==> src/rtl/multicycle_ctrl_fsm_pkg.sv <==
// Shared encodings for the multi-cycle instruction sequencer: states, opcodes,
// PC control codes and ALU function codes.
package multicycle_ctrl_fsm_pkg;

    typedef enum logic [2:0] {
        S_IDLE   = 3'd0,
        S_FETCH  = 3'd1,
        S_DECODE = 3'd2,
        S_EXEC   = 3'd3,
        S_WB     = 3'd4,
        S_JUMP   = 3'd5,
        S_HALT   = 3'd6
    } state_t;

    localparam logic [3:0] OP_ADD  = 4'b0000;
    localparam logic [3:0] OP_SUB  = 4'b0001;
    localparam logic [3:0] OP_AND  = 4'b0010;
    localparam logic [3:0] OP_OR   = 4'b0011;
    localparam logic [3:0] OP_LDI  = 4'b1000;
    localparam logic [3:0] OP_JMP  = 4'b1001;
    localparam logic [3:0] OP_BEQZ = 4'b1010;
    localparam logic [3:0] OP_HALT = 4'b1111;

    localparam logic [1:0] PC_HOLD = 2'b00;
    localparam logic [1:0] PC_INC  = 2'b01;
    localparam logic [1:0] PC_LOAD = 2'b10;

    localparam logic [2:0] ALU_ADD = 3'd0;
    localparam logic [2:0] ALU_SUB = 3'd1;
    localparam logic [2:0] ALU_AND = 3'd2;
    localparam logic [2:0] ALU_OR  = 3'd3;

endpackage

==> src/rtl/multicycle_ctrl_fsm_if.sv <==
// Handshake and strobe bundle between the sequencer (slave) and the
// datapath/fetch side (master).
interface multicycle_ctrl_fsm_if #(
    parameter int NUM_REGS = 4,
    parameter int RD_W     = 2
);
    logic                start;
    logic                fetch_done;
    logic                exec_done;
    logic [3:0]          opcode;
    logic [RD_W-1:0]     rd;
    logic                zero;
    logic                fetch_pulse;
    logic                exec_pulse;
    logic                pc_pulse;
    logic [1:0]          pc_ctrl;
    logic [NUM_REGS-1:0] reg_en;
    logic                alu_in_sel;
    logic [2:0]          alu_func;
    logic                busy;
    logic                err;

    modport master (
        output start, fetch_done, exec_done, opcode, rd, zero,
        input  fetch_pulse, exec_pulse, pc_pulse, pc_ctrl, reg_en,
               alu_in_sel, alu_func, busy, err
    );

    modport slave (
        input  start, fetch_done, exec_done, opcode, rd, zero,
        output fetch_pulse, exec_pulse, pc_pulse, pc_ctrl, reg_en,
               alu_in_sel, alu_func, busy, err
    );
endinterface

==> src/rtl/multicycle_ctrl_fsm_wait_timer.sv <==
// Wait-cycle counter shared by FETCH and EXEC; flags the last allowed cycle.
module multicycle_ctrl_fsm_wait_timer #(
    parameter int TIMEOUT_CYC = 16
) (
    input  logic clk,
    input  logic rst,
    input  logic clr,
    input  logic active,
    input  logic done,
    output logic timeout
);
    localparam int CW = (TIMEOUT_CYC > 1) ? $clog2(TIMEOUT_CYC) : 1;
    localparam logic [CW-1:0] LIMIT = (TIMEOUT_CYC > 0) ? CW'(TIMEOUT_CYC - 1) : '0;

    logic [CW-1:0] cnt;

    always_ff @(posedge clk) begin
        if (rst || clr)
            cnt <= '0;
        else if (active && !done)
            cnt <= cnt + CW'(1);
    end

    // With TIMEOUT_CYC == 0 the counter free-runs but never raises the flag.
    assign timeout = (TIMEOUT_CYC != 0) && (cnt == LIMIT);

endmodule

==> src/rtl/multicycle_ctrl_fsm.sv <==
// Multi-cycle instruction sequencer: IDLE->FETCH->DECODE->EXEC->WB plus
// JUMP/HALT, with registered strobes decoded from the next state.
module multicycle_ctrl_fsm
    import multicycle_ctrl_fsm_pkg::*;
#(
    parameter int NUM_REGS    = 4,
    parameter int RD_W        = 2,
    parameter int TIMEOUT_CYC = 16
) (
    input logic                    clk,
    input logic                    rst,
    multicycle_ctrl_fsm_if.slave   bus
);
    state_t          state, next_state;
    logic [RD_W-1:0] rd_q;
    logic            illegal, timed_out, tmo;
    logic            sel_n;
    logic [2:0]      fn_n;
    logic            in_wait, wait_done, timer_clr;
    logic            enter_fetch, enter_exec, enter_jump;

    function automatic logic [NUM_REGS-1:0] onehot(input logic [RD_W-1:0] idx);
        onehot      = '0;
        onehot[idx] = 1'b1;
    endfunction

    assign in_wait   = (state == S_FETCH) || (state == S_EXEC);
    assign wait_done = (state == S_FETCH) ? bus.fetch_done : bus.exec_done;
    assign timer_clr = ((next_state == S_FETCH) || (next_state == S_EXEC)) && (next_state != state);

    multicycle_ctrl_fsm_wait_timer #(.TIMEOUT_CYC(TIMEOUT_CYC)) u_timer (
        .clk     (clk),
        .rst     (rst),
        .clr     (timer_clr),
        .active  (in_wait),
        .done    (wait_done),
        .timeout (tmo)
    );

    always_comb begin
        next_state = state;
        illegal    = 1'b0;
        timed_out  = 1'b0;
        sel_n      = bus.alu_in_sel;   // held while waiting in EXEC
        fn_n       = bus.alu_func;
        case (state)
            S_IDLE, S_HALT: if (bus.start) next_state = S_FETCH;
            S_FETCH: begin
                if (bus.fetch_done)
                    next_state = S_DECODE;
                else if (tmo) begin
                    next_state = S_IDLE;
                    timed_out  = 1'b1;
                end
            end
            S_DECODE: begin
                case (bus.opcode)
                    OP_ADD, OP_SUB, OP_AND, OP_OR: begin
                        next_state = S_EXEC;
                        sel_n      = 1'b1;
                        fn_n       = bus.opcode[2:0];
                    end
                    OP_LDI: begin
                        next_state = S_EXEC;
                        sel_n      = 1'b0;
                        fn_n       = ALU_ADD;
                    end
                    OP_JMP:  next_state = S_JUMP;
                    OP_BEQZ: next_state = bus.zero ? S_JUMP : S_FETCH;
                    OP_HALT: next_state = S_HALT;
                    default: begin
                        next_state = S_IDLE;
                        illegal    = 1'b1;
                    end
                endcase
            end
            S_EXEC: begin
                if (bus.exec_done)
                    next_state = S_WB;
                else if (tmo) begin
                    next_state = S_IDLE;
                    timed_out  = 1'b1;
                end
            end
            S_WB, S_JUMP: next_state = S_FETCH;
            default:      next_state = S_IDLE;
        endcase
    end

    assign enter_fetch = (next_state == S_FETCH) && (state != S_FETCH);
    assign enter_exec  = (next_state == S_EXEC)  && (state != S_EXEC);
    assign enter_jump  = (next_state == S_JUMP);

    always_ff @(posedge clk) begin
        if (rst) begin
            state           <= S_IDLE;
            rd_q            <= '0;
            bus.fetch_pulse <= 1'b0;
            bus.exec_pulse  <= 1'b0;
            bus.pc_pulse    <= 1'b0;
            bus.pc_ctrl     <= PC_HOLD;
            bus.reg_en      <= '0;
            bus.alu_in_sel  <= 1'b0;
            bus.alu_func    <= ALU_ADD;
            bus.busy        <= 1'b0;
            bus.err         <= 1'b0;
        end else begin
            state <= next_state;
            if (state == S_DECODE)
                rd_q <= bus.rd;
            bus.fetch_pulse <= enter_fetch;
            bus.exec_pulse  <= enter_exec;
            bus.pc_pulse    <= enter_fetch || enter_jump;
            bus.pc_ctrl     <= enter_fetch ? PC_INC : (enter_jump ? PC_LOAD : PC_HOLD);
            bus.reg_en      <= (next_state == S_WB) ? onehot(rd_q) : '0;
            bus.alu_in_sel  <= (next_state == S_EXEC) ? sel_n : 1'b0;
            bus.alu_func    <= (next_state == S_EXEC) ? fn_n : ALU_ADD;
            bus.busy        <= (next_state != S_IDLE) && (next_state != S_HALT);
            bus.err         <= bus.err || illegal || timed_out;
        end
    end

endmodule
==> src/flat_wrapper.sv <==
// flat-port wrapper written by rule: the top's interface ports become plain ports
module multicycle_ctrl_fsm_flat import multicycle_ctrl_fsm_pkg::*;
#(
    parameter int NUM_REGS    = 4,
    parameter int RD_W        = 2,
    parameter int TIMEOUT_CYC = 16
)
  (clk, rst, bus_start, bus_fetch_done, bus_exec_done, bus_opcode, bus_rd, bus_zero, bus_fetch_pulse, bus_exec_pulse, bus_pc_pulse, bus_pc_ctrl, bus_reg_en, bus_alu_in_sel, bus_alu_func, bus_busy, bus_err);
  multicycle_ctrl_fsm_if #(.NUM_REGS(NUM_REGS), .RD_W(RD_W)) bus_i ();
  input logic clk;
  input logic rst;
  input wire logic [$bits(bus_i.start)-1:0] bus_start;
  input wire logic [$bits(bus_i.fetch_done)-1:0] bus_fetch_done;
  input wire logic [$bits(bus_i.exec_done)-1:0] bus_exec_done;
  input wire logic [$bits(bus_i.opcode)-1:0] bus_opcode;
  input wire logic [$bits(bus_i.rd)-1:0] bus_rd;
  input wire logic [$bits(bus_i.zero)-1:0] bus_zero;
  output wire logic [$bits(bus_i.fetch_pulse)-1:0] bus_fetch_pulse;
  output wire logic [$bits(bus_i.exec_pulse)-1:0] bus_exec_pulse;
  output wire logic [$bits(bus_i.pc_pulse)-1:0] bus_pc_pulse;
  output wire logic [$bits(bus_i.pc_ctrl)-1:0] bus_pc_ctrl;
  output wire logic [$bits(bus_i.reg_en)-1:0] bus_reg_en;
  output wire logic [$bits(bus_i.alu_in_sel)-1:0] bus_alu_in_sel;
  output wire logic [$bits(bus_i.alu_func)-1:0] bus_alu_func;
  output wire logic [$bits(bus_i.busy)-1:0] bus_busy;
  output wire logic [$bits(bus_i.err)-1:0] bus_err;
  assign bus_i.start = bus_start;
  assign bus_i.fetch_done = bus_fetch_done;
  assign bus_i.exec_done = bus_exec_done;
  assign bus_i.opcode = bus_opcode;
  assign bus_i.rd = bus_rd;
  assign bus_i.zero = bus_zero;
  assign bus_fetch_pulse = bus_i.fetch_pulse;
  assign bus_exec_pulse = bus_i.exec_pulse;
  assign bus_pc_pulse = bus_i.pc_pulse;
  assign bus_pc_ctrl = bus_i.pc_ctrl;
  assign bus_reg_en = bus_i.reg_en;
  assign bus_alu_in_sel = bus_i.alu_in_sel;
  assign bus_alu_func = bus_i.alu_func;
  assign bus_busy = bus_i.busy;
  assign bus_err = bus_i.err;
  multicycle_ctrl_fsm #(.NUM_REGS(NUM_REGS), .RD_W(RD_W), .TIMEOUT_CYC(TIMEOUT_CYC)) u_core (.clk(clk), .rst(rst), .bus(bus_i));
endmodule
==> config.mk <==
export PLATFORM = asap7
export DESIGN_NAME = multicycle_ctrl_fsm_flat
export DESIGN_NICKNAME = d
export VERILOG_FILES = /design/src/rtl/multicycle_ctrl_fsm_pkg.sv /design/src/rtl/multicycle_ctrl_fsm_if.sv /design/src/rtl/multicycle_ctrl_fsm_wait_timer.sv /design/src/rtl/multicycle_ctrl_fsm.sv /design/src/flat_wrapper.sv
export SDC_FILE = /design/constraint.sdc
export NUM_CORES = 1
export LEC_CHECK = 0
export BUFFER_PORTS_ARGS = -buffer_cell BUFx2_ASAP7_75t_R
export CORE_AREA = 1 1 5.2 8.4
export CORNER = WC
export DETAILED_ROUTE_END_ITERATION = 7
export DIE_AREA = 0 0 6.2 9.4
export GPL_TIMING_DRIVEN = 0
export PLACE_DENSITY = 0.88
export SLEW_MARGIN = 20
export SYNTH_ARGS = -nofsm -noshare
export SYNTH_HDL_FRONTEND = slang
export SYNTH_SLANG_ARGS = --single-unit
==> constraint.sdc <==
# times in ps, capacitances in fF
create_clock -name clk -period 970 [get_ports clk]
set_clock_uncertainty 10 [all_clocks]
set_input_delay 0 -clock clk [delete_from_list [all_inputs] [get_ports clk]]
set_output_delay 0 -clock clk [all_outputs]
set_load 3 [all_outputs]
=== After elaboration in Yosys (flattened, before gate mapping) ===
Index checks and enable logic that the tools add are counted.

* Register bits: 24
* Input port bits: 12
* Output and inout port bits: 15
* Logic and storage cells: 86

* Add/subtract/negate cells: 1
* Magnitude comparators: 2
* Equal/unequal tests: 22
* Mux-type cells: 20
* Bitwise operators: 2
* Reduce and logical (&&, ||, !) cells: 26

{| class="wikitable"
|+ Operator list
! kind !! count
|-
| $eq A4 B4 Y1 const B || 5
|-
| $eq A3 B3 Y1 const B || 5
|-
| $mux W3 || 5
|-
| $pmux W3 S5 || 1
|-
| $pmux W3 S4 || 1
|-
| $reduce_or A2 Y1 || 5
|-
| $eq A3 B2 Y1 const B || 3
|-
| $eq A4 B2 Y1 const B || 2
|-
| $mux W1 || 8
|-
| $reduce_or A8 Y1 || 1
|-
| $eq A3 B1 Y1 const B || 2
|-
| $logic_and A1 B1 Y1 || 6
|-
| $logic_or A1 B1 Y1 || 6
|-
| $pmux W3 S2 || 1
|-
| $reduce_or A5 Y1 || 1
|-
| $add A4 B1 Y4 const B || 1
|-
| $eq A4 B1 Y1 const B || 1
|-
| $logic_not A4 Y1 || 1
|-
| $pmux W1 S2 || 2
|-
| $reduce_or A4 Y1 || 1
|-
| $logic_not A3 Y1 || 1
|-
| $lt A2 B3 Y1 const B || 1
|-
| $ne A3 B1 Y1 const B || 1
|-
| $ne A3 B2 Y1 const B || 1
|-
| 10 further kinds || 11
|}

=== Logic depth before layout (Yosys ltp) ===
Gate-level depths: netlist of run 1.

* Depth in word-level cells: 8
* Depth in mapped cells: 6
* Gate-level depth less buffers: 6

=== Hierarchy ===
A second synthesis of run 1 with hierarchy kept.

* Cells, all modules: 143
* Area, all modules: 18.021 µm²

{| class="wikitable"
|+ Modules (own cells, without submodules)
! module !! times used !! cells an instance !! area an instance (µm²) !! sequential area each (µm²)
|-
| multicycle_ctrl_fsm || 1 || 117 || 14.711 || 5.540
|-
| multicycle_ctrl_fsm_wait_timer || 1 || 26 || 3.310 || 1.166
|}

=== Worst setup path before layout of run 1 ===
Ideal clock, no wire load.

* Path type: reg-to-reg
* From: register u_core.state[0]
* To: register u_core.u_timer.cnt[2]
* Setup time: 28.5 ps
* Data arrival time: 390.1 ps
* Data required time: 931.5 ps
* Slack: 541.4 ps
* Stages on the path, launching flop included: 7
* Buffers on the path: 0
* Period minus slack after synthesis: 428.6 ps
* Cell sequence: DFFHQNx1 > AND2x2 > MAJx2 > AO21x1 > AOI211x1 > OA31x2 > AND3x4

* Cells in the longest elaborated chain, start to end: 7
* Elaborated cells on any way between the ends: 24
* Those cells by class: eq/ne (9); mux (6); reduce/logical (9)

{| class="wikitable"
|+ Ends and longest elaborated chain
! item !! RTL line !! source
|-
| start, declared || multicycle_ctrl_fsm.sv:14 || <nowiki>state_t state, next_state;</nowiki>
|-
| start signal, assigned || multicycle_ctrl_fsm.sv:108 || <nowiki>state <= next_state;</nowiki>
|-
| $eq A3 B3 Y1, or another cell as far along || multicycle_ctrl_fsm.sv:46 || <nowiki>case (state)</nowiki>
|-
| $reduce_or A2 Y1, or another cell as far along || multicycle_ctrl_fsm.sv:46 ||
|-
| $pmux W3 S5 || multicycle_ctrl_fsm.sv:46 ||
|-
| $eq A3 B1 Y1 or $eq A3 B2 Y1 (tied branches) || multicycle_ctrl_fsm.sv:29 || <nowiki>assign timer_clr = ((next_state == S_FETCH) || (next_state == S_EXEC)) && (next_state != state);</nowiki>
|-
| $logic_or A1 B1 Y1 || multicycle_ctrl_fsm.sv:29 ||
|-
| $logic_and A1 B1 Y1 || multicycle_ctrl_fsm.sv:29 ||
|-
| $logic_or A1 B1 Y1 || multicycle_ctrl_fsm_wait_timer.sv:18 || <nowiki>if (rst || clr)</nowiki>
|-
| end signal, assigned || multicycle_ctrl_fsm_wait_timer.sv:21 || <nowiki>cnt <= cnt + CW'(1);</nowiki>
|-
| end, declared || multicycle_ctrl_fsm_wait_timer.sv:15 || <nowiki>logic [CW-1:0] cnt;</nowiki>
|}

Several ways; a longest one is shown, not always the timed one.
A chain may end at the register's enable or synchronous reset.

=== Worst setup path in the final report of run 1 ===
Same ends and word-level chain as after synthesis.

==> results of run 1 <==
routing by layer:
metal / wire [um] / share of wire (%) / global-route usage [%] / vias up
M5: 17 / 5.9 / 3.032 / 0
M3: 167 / 58 / 16.09 / 68
M6: 0 / 0 / 0 / 0
M7: 0 / 0 / 0 / -
M2: 81 / 28 / 10.04 / 610
M4: 19 / 6.6 / 2.080 / 28
M1: - / - / - / 516
cells in the mapped netlist, drive strengths merged:
cell / count
AO221: 1
OA21: 7
AO21: 4
OA211: 3
AND5: 1
OR2: 1
NOR3: 1
AND2: 11
AOI211: 1
BUF: 4
AO22: 1
NOR2: 7
OR3: 3
AND4: 2
DFFHQN: 23
AND3: 10
MAJ: 1
OAI21: 2
XOR2: 2
XNOR2: 2
OR4: 8
INV: 32
OA31: 1
NAND2: 5
worst register-to-register path: stages (launching register included):
cell and delay (ps):
DFFHQNx1 116, AND2x2 51, MAJx2 42, AO21x1 39, AOI211x1 68, OA31x2 78, AND3x4 40
stage by stage:
step	total power, mW	instance area (um2)	util (%)	instances	hold slack, ps
final	0.04112	21.18	69.89	231	6.809
after global routing	0.04215	21.18	69.89	231	8.301
after CTS	0.04121	21.18	69.89	231	3.784
after detailed placement	0.03191	19.80	65.32	212	25.21
after global placement	0.03171	19.80	65.32	212	24.66
after floorplan	0.03007	16.40	-	133	4.530
cell families (layout without fill, tap and decap cells):
family,count (synthesis),count (layout),share of synthesized area [%]
buf+inv,36,80,10.76
compound gates,20,20,14.22
simple gates,49,49,29.42
fa+ha+maj,1,1,0.8000
flops,23,23,40.89
xor+xnor,4,4,3.911
layout by cell type, fill, tap and decap left out, types with 2 or more instances in the layout:
cell type | Yosys | final
AND2x2 | 11 | 11
AND3x1 | 7 | 7
AND3x2 | 2 | 2
AND4x2 | 2 | 2
AO21x1 | 4 | 4
BUFx2 | 3 | 47
DFFHQNx1 | 23 | 23
INVx1 | 29 | 29
INVx2 | 2 | 2
NAND2x1 | 5 | 5
NOR2x1 | 6 | 6
OA211x2 | 3 | 3
OA21x2 | 7 | 7
OAI21x1 | 2 | 2
OR3x1 | 3 | 3
OR4x1 | 4 | 4
OR4x2 | 4 | 4
XNOR2x2 | 2 | 2
XOR2x2 | 2 | 2
state kept, by name (all words and copies together) (netlist names), 2 cells and up:
signal and count:
u_core.bus.reg_en 4, u_core.rd_q 2, u_core.u_timer.cnt 4, u_core.bus.alu_func 3
u_core.state 3
timing repair:
action | in CTS | in global routing
hold buffers | 15 | 0
hold endpoints to repair | 18 | 0
setup buffers | 0 | 0
final cells by class:
| type | instances | share of cell area [%] |
|---|---|---|
| Multi-Input combinational cell | 74 | 37.44 |
| Sequential cell | 23 | 31.66 |
| Timing Repair Buffer | 40 | 13.76 |
| Tap cell | 54 | 7.433 |
| Inverter | 32 | 6.882 |
| Buffer | 4 | 1.445 |
| Clock buffer | 4 | 1.376 |
report_power, final:
part | switching (mW) | internal, mW | leakage (nW)
clock network | 0.00612 | 0.00328 | 3.77
registers | 0.000603 | 0.0230 | 59.1
logic | 0.00376 | 0.00409 | 215
path summary, 6_finish.rpt:
path                                  to  slack, ps  cells after the start
setup / recovery   u_core.u_timer.cnt[2]        508                      6
hold / removal     u_core.bus.exec_pulse          7                      5
setup reg to reg   u_core.u_timer.cnt[2]        508                      6
hold reg to reg   u_core.bus.alu_func[2]         79                      2
==> metrics, run 1 <==
status=completed; I/O pins=27; drt via density=around 5.3; Post-Route Setup TNS=0 ps; final worst-path cycle share=a little under half; drt pass-1 iters=2; FF/Latch Area=approximately 6.7 um2; Least-Margin Pin Slew=between 100 and 150 ps; first-pass GRT wire length=492 um; worst-path cell chain=AND2x2 -> MAJx2 -> AO21x1 -> AOI211x1 -> OA31x2 -> AND3x4; n_diodes=0; synth warn=1; multi-input logic area=about 8 um2; Clock Latency Late Sink=a little over 70 ps; min-delay worst type=in -> reg; clock transition at the registers of the reported paths=roughly 56 ps; Hold Vio Cnt, Final=0; Routed Antenna Nets=0; CTS tree=built; post-synth top area cell=DFFHQNx1; layout cell share with drive strength beyond 1=50.85%; Crit-path slowest cell=DFFHQNx1; Core Box Area=around 30 um2; fin crit period=462.0 ps; grt ovf=0; PD cells=slightly below 2000 mW/mm2; Sinks on Clock Net=23; crit-path max FO=6; largest net degree at the start of global routing=13; vias in the first global route=1299; syn nets=~150; # setup viols final=0; synthesized area per cell=0.1233 um2; Root Driver=BUFx2; die width=roughly 6.2 um; Data arrival, critical path=roughly 500 ps; RSZ-0062 raised after global routing=no; synthesized area=16.40 um2; 1st-iter DRT viols=16; # port buffers=25; post-cts sizing count=0; CP required=1012 ps; buffer depth of the longest clock path=2; vias after detailed routing=between 1k and 1.5k; LEAKAGE=277.6 nW; crit path from=u_core.state[0]; effective utilization at floorplan=a little over half; #FFs+latches synth=23; Yosys top cell area share=40.89%; Critical Path Max Stage Delay=116 ps; VDD IR max=around 0.00064 V; PnR worst setup slack=a little over 500 ps; area grow syn2layout=29.16%; pre-CTS setup slack=between 500 and 600 ps; Area contributors post-synth=DFFHQNx1, INVx1, AND2x2; Max Fclk=between 2000 and 2500 MHz; total of max-cap violations=0; critical path's top delay family=compound AO/OA/AOI/OAI gates; fillers=150; Hold Path Origin=bus_opcode[1]; DP Wirelength=about 240 um; die footprint=around 60 um2; Global Route Usage Sum=under 10%; WL per Instance=roughly 1.2 um; nets=190; row cnt=27; GPL Wtd Cong=between 0.4 and 0.5; total CTS buffers=3; DRC=0; Crit path buffers/inverters=0; Seq/Total Area, Yosys=about two fifths; crit end category=register; r2r startpoint=u_core.state[0]; H-tree levels=1; Cell variety after synth=31; Gate Count Post-Synth=133; Die Y=~9.4 um; total routed wirelength=around 290 um; Slew Limit Fails=0; kind of critical path=reg -> reg; Slew HR=59.34%; Setup crit start kind=register
(Power assumes the default switching activity.)
==> run 2, diff against run 1 <==
Settings changed: ABC_AREA set to 1, CORE_AREA 1 1 5.2 8.4 to 1 1 5.6 9.1, DIE_AREA 0 0 6.2 9.4 to 0 0 6.6 10.1, PLACE_DENSITY 0.88 to 0.84.
Clock period 970 ps to 450 ps, I/O delays scaled along.
==> run 2 against run 1 <==
Against the previous run:
- largest cell class unchanged
- critical path depth is 3 higher
- first-iteration DRC count shrank 6.3%
- setup slack got worse by 490 ps
- final cell count grew 9.5%
- sequential cell count unchanged
- total power rose to 2.6 times the previous value
- hold slack worse by 0.89 ps
==> metrics, run 2 <==
area grow syn2layout=29.05% (was 29.16%); clock network power share=36.3% (was 22.8%); total of max-cap violations=0 (unchanged); Net Sw Power=25.43 uW (was 10.48 uW); largest family of logic cells by synthesized area=simple AND/OR/NAND/NOR gates (unchanged); post-route cell area=24.29 um2 (was 21.18 um2); syn nets=161 (was 145); vias in the first global route=1423 (was 1299); sw frac=24.23% (was 25.48%); Most used DFF post-synth=DFFHQNx1 (unchanged); effective utilization at floorplan=53.00% (was 54.11%); #FFs+latches synth=23 (unchanged); Max Fclk=2314 MHz (was 2164 MHz); XOR/XNOR share of the synthesized area=3.408% (was 3.911%); Post-Route Setup TNS=0 ps (unchanged); CP required=497 ps (was 1012 ps); Cell variety after synth=30 (was 31); Global Route Usage Sum=6.580% (was 6.600%); CTS tree=built (unchanged); Clock Latency Late Sink=75 ps (was 71 ps); drt pass-1 iters=2 (unchanged); total CTS buffers=3 (unchanged); Slew Limit Fails=0 (unchanged); VDD IR max=0.003833 V (was 0.0006378 V); most frequent cells in the layout=BUFx2, INVx1, DFFHQNx1 (unchanged); fillers=176 (was 150); H-tree levels=1 (unchanged); nets=208 (was 190); Die Y=10.10 um (was 9.400 um); n_diodes=0 (unchanged); Post-DP Area=22.34 um2 (was 19.80 um2); crit end category=register (unchanged); Reg power frac=47.3% (was 57.5%); grt ovf=0 (unchanged); # setup viols final=0 (unchanged); Area contributors post-synth=DFFHQNx1, INVx1, NOR2x1 (was DFFHQNx1, INVx1, AND2x2); Yosys top cell area share=35.63% (was 40.89%); first-pass GRT wire length=552 um (was 492 um); clock transition at the registers of the reported paths=65 ps (was 56 ps); layout cell share with drive strength beyond 1=43.59% (was 50.85%); buffer depth of the longest clock path=2 (unchanged); # port buffers=25 (unchanged); Hold Vio Cnt, Final=0 (unchanged); synthesized area per cell=0.1263 um2 (was 0.1233 um2); final worst-path cycle share=96.02% (was 47.63%); Largest regs=u_core.bus.reg_en x4, u_core.u_timer.cnt x4 (unchanged); kind of critical path=reg -> reg (unchanged); LEAKAGE=315.8 nW (was 277.6 nW); WL per Instance=1.332 um (was 1.238 um); Gate Count Post-Synth=149 (was 133); Root Driver=BUFx2 (unchanged); vias after detailed routing=1325 (was 1222); post-layout util=68.39% (was 69.89%); Combinational Power Share=16.4% (was 19.6%); total routed wirelength=337 um (was 286 um); dominant cell by count in the synthesized netlist=INVx1 (unchanged); DP Wirelength=264.9 um (was 235.4 um); Post-synth top cells=INVx1, DFFHQNx1, NOR2x1 (was INVx1, DFFHQNx1, AND2x2, AND3x1, OA21x2); leading cell type in the layout, fill and taps excluded=BUFx2 (unchanged); row cnt=29 (was 27); PD cells=4322 mW/mm2 (was 1941 mW/mm2); adder-cell share of the synthesized area=0% (was 0.8000%); Pint=79.23 uW (was 30.36 uW); min-delay worst type=in -> reg (unchanged); DRC=0 (unchanged); synth warn=1 (unchanged); Async S/R FF share, synth=0% (unchanged); post-synthesis compound-gate area fraction=19.52% (was 14.22%); GPL Wtd Cong=0.5086 (was 0.4925); die footprint=66.66 um2 (was 58.28 um2); simple-gate area share of the yosys netlist=29.67% (was 29.42%); Core Box Area=35.52 um2 (was 30.31 um2); 1st-iter DRT viols=15 (was 16); crit-path max FO=9 (was 6); Sinks on Clock Net=23 (unchanged); Setup crit start kind=register (unchanged); fin crit period=432.1 ps (was 462.0 ps); largest net degree at the start of global routing=15 (was 13); post-synth top area cell=DFFHQNx1 (unchanged); Slew HR=69.47% (was 59.34%); Routed Antenna Nets=0 (unchanged); Data arrival, critical path=479 ps (was 504 ps); post-CTS setup buffer count=0 (unchanged); RSZ-0062 raised after global routing=no (unchanged); die width=6.600 um (was 6.200 um); Least-Margin Pin Slew=97.70 ps (was 130.1 ps); Seq/Total Area, Yosys=35.63% (was 40.89%); synthesized area=18.82 um2 (was 16.40 um2); drt via density=5.237 (was 5.290); status=completed (unchanged); I/O pins=27 (unchanged)
run 2: cell types whose count changed after synthesis, sizes merged, moves of 2 or more:
cell    change
AO21        +2
OR4         -8
NOR2       +11
AOI21       +6
INV         +2
AND2        -3
OA211       -3
OAI21       +6
AOI211      +3
NAND2       +2
NAND3       +4
run 2: worst paths after layout:
path                                      start  cells past startpoint                    to  slack, ps
worst max-delay path            u_core.state[1]                      9       u_core.bus.busy         18
worst min-delay path                        rst                      5   u_core.bus.pc_pulse          6
worst max register to register  u_core.state[1]                      9       u_core.bus.busy         18
worst min register to register   u_core.rd_q[1]                      1  u_core.bus.reg_en[0]         83
run 2: through the flow:
| step | worst slack (ps) | hold WS, ps | total power, mW | cells |
|---|---|---|---|---|
| 4_1_cts | 4.585 | 6.677 | 0.1049 | 253 |
| 6_report | 17.92 | 5.922 | 0.1050 | 253 |
| 3_3_place_gp | 50.92 | 27.91 | 0.06649 | 232 |
| 3_5_place_dp | 41.36 | 28.58 | 0.06682 | 232 |
| 2_1_floorplan | 67.43 | 23.15 | 0.06317 | 149 |
| 5_1_grt | 2.718 | 7.630 | 0.1069 | 253 |
run 2: repair_timing:
item                                    in CTS  in global routing
endpoints found under the hold margin       18                  0
endpoints found under the setup margin       0                  1
gates resized for setup                      0                  1
hold buffers                                17                  0
run 2: kinds of logic (layout without fill, tap and decap cells):
family | Yosys count | in the layout
buffers and inverters | 38 | 84
XOR/XNOR | 4 | 4
AND/OR/NAND/NOR | 52 | 52
flip-flops | 23 | 23
AO/OA/AOI/OAI | 32 | 32
run 2: layout make-up:
class	instances	area, um2	share of cell area, %
Timing Repair Buffer	42	3.062	12.61
Sequential cell	23	6.707	27.61
Tap cell	58	1.691	6.963
Multi-Input combinational cell	88	9.958	41.00
Buffer	4	0.5686	2.341
Inverter	34	1.648	6.783
Clock buffer	4	0.6561	2.701
run 2: critical path: stages, from the launching register on:
cell and delay, ps:
DFFHQNx1 103, BUFx12f 40, INVx6 15, NAND3x2 29, OAI21x1 63, NOR2x2 34, NAND2x2 44, OAI21x1 24
AOI21x1 19, BUFx2 30
run 2: power groups by stage:
stage          Sequential, mW  Combinational [mW]  Clock (mW)
6_report               0.0497              0.0172      0.0381
5_1_grt                0.0498              0.0180      0.0391
3_5_place_dp           0.0517              0.0151           0
2_1_floorplan          0.0516              0.0116           0
4_1_cts                0.0497              0.0172      0.0381
3_3_place_gp           0.0516              0.0149           0
run 2: layer usage:
metal / global-route usage [%] / part of all wire (%) / wire length [um] / vias to the layer above
M1: - / - / - / 555
M2: 9.773 / 28 / 94 / 689
M3: 15.38 / 56 / 190 / 56
M4: 2.447 / 8.0 / 27 / 25
M5: 4.028 / 7.4 / 25 / 0
M6: 0 / 0 / 0 / 0
M7: 0 / 0 / 0 / -
==> run 3, diff against run 2 <==
Settings changed: ABC_AREA 1 to not set, CORE_AREA 1 1 5.6 9.1 to 1 1 5.3 8.6, DIE_AREA 0 0 6.6 10.1 to 0 0 6.3 9.6, PLACE_DENSITY 0.84 to 0.85.
==> run 3 against run 2 <==
Against the previous run:
- count of clock-buffer cells in the layout unchanged
- critical path depth down 3
- via count down 7.5%
- global-route usage about the same
- final cell count down 6.7%
- sequential cell count unchanged
- total power down 7.8%
- clock power down 29%
- cell area down 10%
- hold slack better by 2.9 ps
- combinational power up 9%
- critical path type unchanged
- largest power group unchanged
- highest routed layer unchanged
==> metrics, run 3 (synthesis results as in run 1) <==
highest metal layer with signal wires=M5 (unchanged); worst r2r dst=u_core.u_timer.cnt[3] (was u_core.bus.busy); area grow syn2layout=33.16% (was 29.05%); row cnt=27 (was 29); Die Y=9.600 um (was 10.10 um); Max Fclk=2262 MHz (was 2314 MHz); status=completed (unchanged); buffer depth of the longest clock path=2 (unchanged); Global Route Usage Sum=6.595% (was 6.580%); effective utilization at floorplan=52.74% (was 53.00%); Hold Vio Cnt, Final=0 (unchanged); Critical Path Max Stage Delay=112 ps (was 103 ps); fin crit period=442.1 ps (was 432.1 ps); LEAKAGE=291.2 nW (was 315.8 nW); drt pass-1 iters=2 (unchanged); vias after detailed routing=1226 (was 1325); Slew Limit Fails=0 (unchanged); Setup crit start kind=register (unchanged); Sinks on Clock Net=23 (unchanged); die footprint=60.48 um2 (was 66.66 um2); total CTS buffers=3 (unchanged); total routed wirelength=306 um (was 337 um); DP Wirelength=232.2 um (was 264.9 um); worst-path cell chain=BUFx3 -> OR4x2 -> AO21x1 -> OR3x1 -> XOR2x2 -> AND2x2 (was BUFx12f -> INVx6 -> NAND3x2 -> OAI21x1 -> NOR2x2 -> NAND2x2 -> OAI21x1 -> AOI21x1 -> BUFx2); Routed Antenna Nets=0 (unchanged); clock transition at the registers of the reported paths=62 ps (was 65 ps); die width=6.300 um (was 6.600 um); fillers=162 (was 176); crit-path max FO=4 (was 9); hold depth=4 (was 5); final worst-path cycle share=98.25% (was 96.02%); I/O pins=27 (unchanged); layout cell share with drive strength beyond 1=52.20% (was 43.59%); most frequent cells in the layout=BUFx2, INVx1, DFFHQNx1 (unchanged); r2r startpoint=u_core.state[0] (was u_core.state[1]); M2 wire length=101 um (was 94 um); Reg2Reg Depth=6 (was 9); crit end category=register (unchanged); vias in the first global route=1263 (was 1423); nets=195 (was 208); Slew HR=74.38% (was 69.47%); min-delay worst type=in -> reg (unchanged); Largest regs=u_core.bus.reg_en x4, u_core.u_timer.cnt x4 (unchanged); M4 WL=23 um (was 27 um); PnR worst setup slack=7.864 ps (was 17.92 ps); Crit-path slowest cell=DFFHQNx1 (unchanged); n_diodes=0 (unchanged); Least-Margin Pin Slew=81.97 ps (was 97.70 ps); 1st-iter DRT viols=21 (was 15); Layout Cells excl Fill=236 (was 253); first-pass GRT wire length=515 um (was 552 um); kind of critical path=reg -> reg (unchanged); Root Driver=BUFx2 (unchanged); Core Box Area=31.10 um2 (was 35.52 um2); CP required=494 ps (was 497 ps); total of max-cap violations=0 (unchanged); Hold EP=u_core.bus.reg_en[0] (was u_core.bus.pc_pulse); leading cell type in the layout, fill and taps excluded=BUFx2 (unchanged); Post-Route Setup TNS=0 ps (unchanged); largest net degree at the start of global routing=14 (was 15); VDD IR max=0.001562 V (was 0.003833 V); grt ovf=0 (unchanged); Cell Count Post-Placement=212 (was 232); pre-CTS setup slack=-9.914 ps (was 41.36 ps); # setup viols final=0 (unchanged); PD cells=4432 mW/mm2 (was 4322 mW/mm2); M3 WL=171 um (was 190 um); reg2reg setup slack=8 ps (was 18 ps); GPL Wtd Cong=0.5155 (was 0.5086); Clock Latency Late Sink=73 ps (was 75 ps); DRC=0 (unchanged); CTS tree=built (unchanged); # port buffers=25 (unchanged); Data arrival, critical path=486 ps (was 479 ps); WL per Instance=1.297 um (was 1.332 um); H-tree levels=1 (unchanged); Hold Path Origin=bus_exec_done (was rst); drt via density=5.195 (was 5.237)
run 3: worst max-delay path, delay by kind of cell (launching register included):
| family | cells | cell delay (ps) |
|---|---|---|
| AO/OA/AOI/OAI | 1 | 42 |
| XOR/XNOR | 1 | 55 |
| buffers and inverters | 1 | 45 |
| flip-flops | 1 | 112 |
| AND/OR/NAND/NOR | 3 | 158 |
run 3: through the flow:
step                util [%]  power, mW  area (um2)  hold WS (ps)
global placement       63.67    0.06823       19.80         24.74
detailed placement     63.67    0.06853       19.80         25.57
CTS                    69.29    0.09644       21.55         4.344
global route           70.23    0.09920       21.84         5.532
finish                 70.23    0.09680       21.84         8.825
floorplan                  -    0.06457       16.40         4.530
run 3: what timing repair did:
item | CTS | global route
hold endpoints to repair | 18 | 0
pin swaps | 2 | 2
endpoints found under the setup margin | 4 | 6
hold buffers | 14 | 0
gates resized for setup | 1 | 1
setup buffers | 3 | 3
run 3: cell type report:
class	instances	area (um2)	area share (%)
multi-input cells	74	7.990	36.58
flip-flops and latches	23	6.707	30.71
repair buffers	45	3.383	15.49
well taps	54	1.575	7.210
inverters	32	1.458	6.676
clock buffers	4	0.4228	1.936
plain buffers	4	0.3062	1.402
run 3: how the worst max path moves through the flow:
stage / from / cells past startpoint / end / slack, ps
2_1_floorplan: u_core.state[0] / 6 / u_core.u_timer.cnt[2] / 21
3_3_place_gp: u_core.state[0] / 6 / u_core.u_timer.cnt[2] / -0.9
3_5_place_dp: u_core.state[0] / 6 / u_core.u_timer.cnt[2] / -10
4_1_cts: u_core.state[2] / 6 / u_core.u_timer.cnt[2] / 1
5_1_grt: u_core.state[0] / 6 / u_core.u_timer.cnt[3] / -1
6_report: u_core.state[0] / 6 / u_core.u_timer.cnt[3] / 8
run 3: report_power, final:
group / internal (mW) / total (mW) / switching [mW] / leakage [nW]
combinational: 0.00991 / 0.0188 / 0.00872 / 225
clock: 0.0127 / 0.0271 / 0.0144 / 7.07
sequential: 0.0496 / 0.0508 / 0.00115 / 59.1
run 3: layer usage:
metal / track usage [%] / vias up
M1: - / 526
M4: 2.171 / 13
M5: 2.615 / 0
M6: 0 / 0
M7: 0 / -
M3: 15.60 / 59
M2: 11.25 / 628
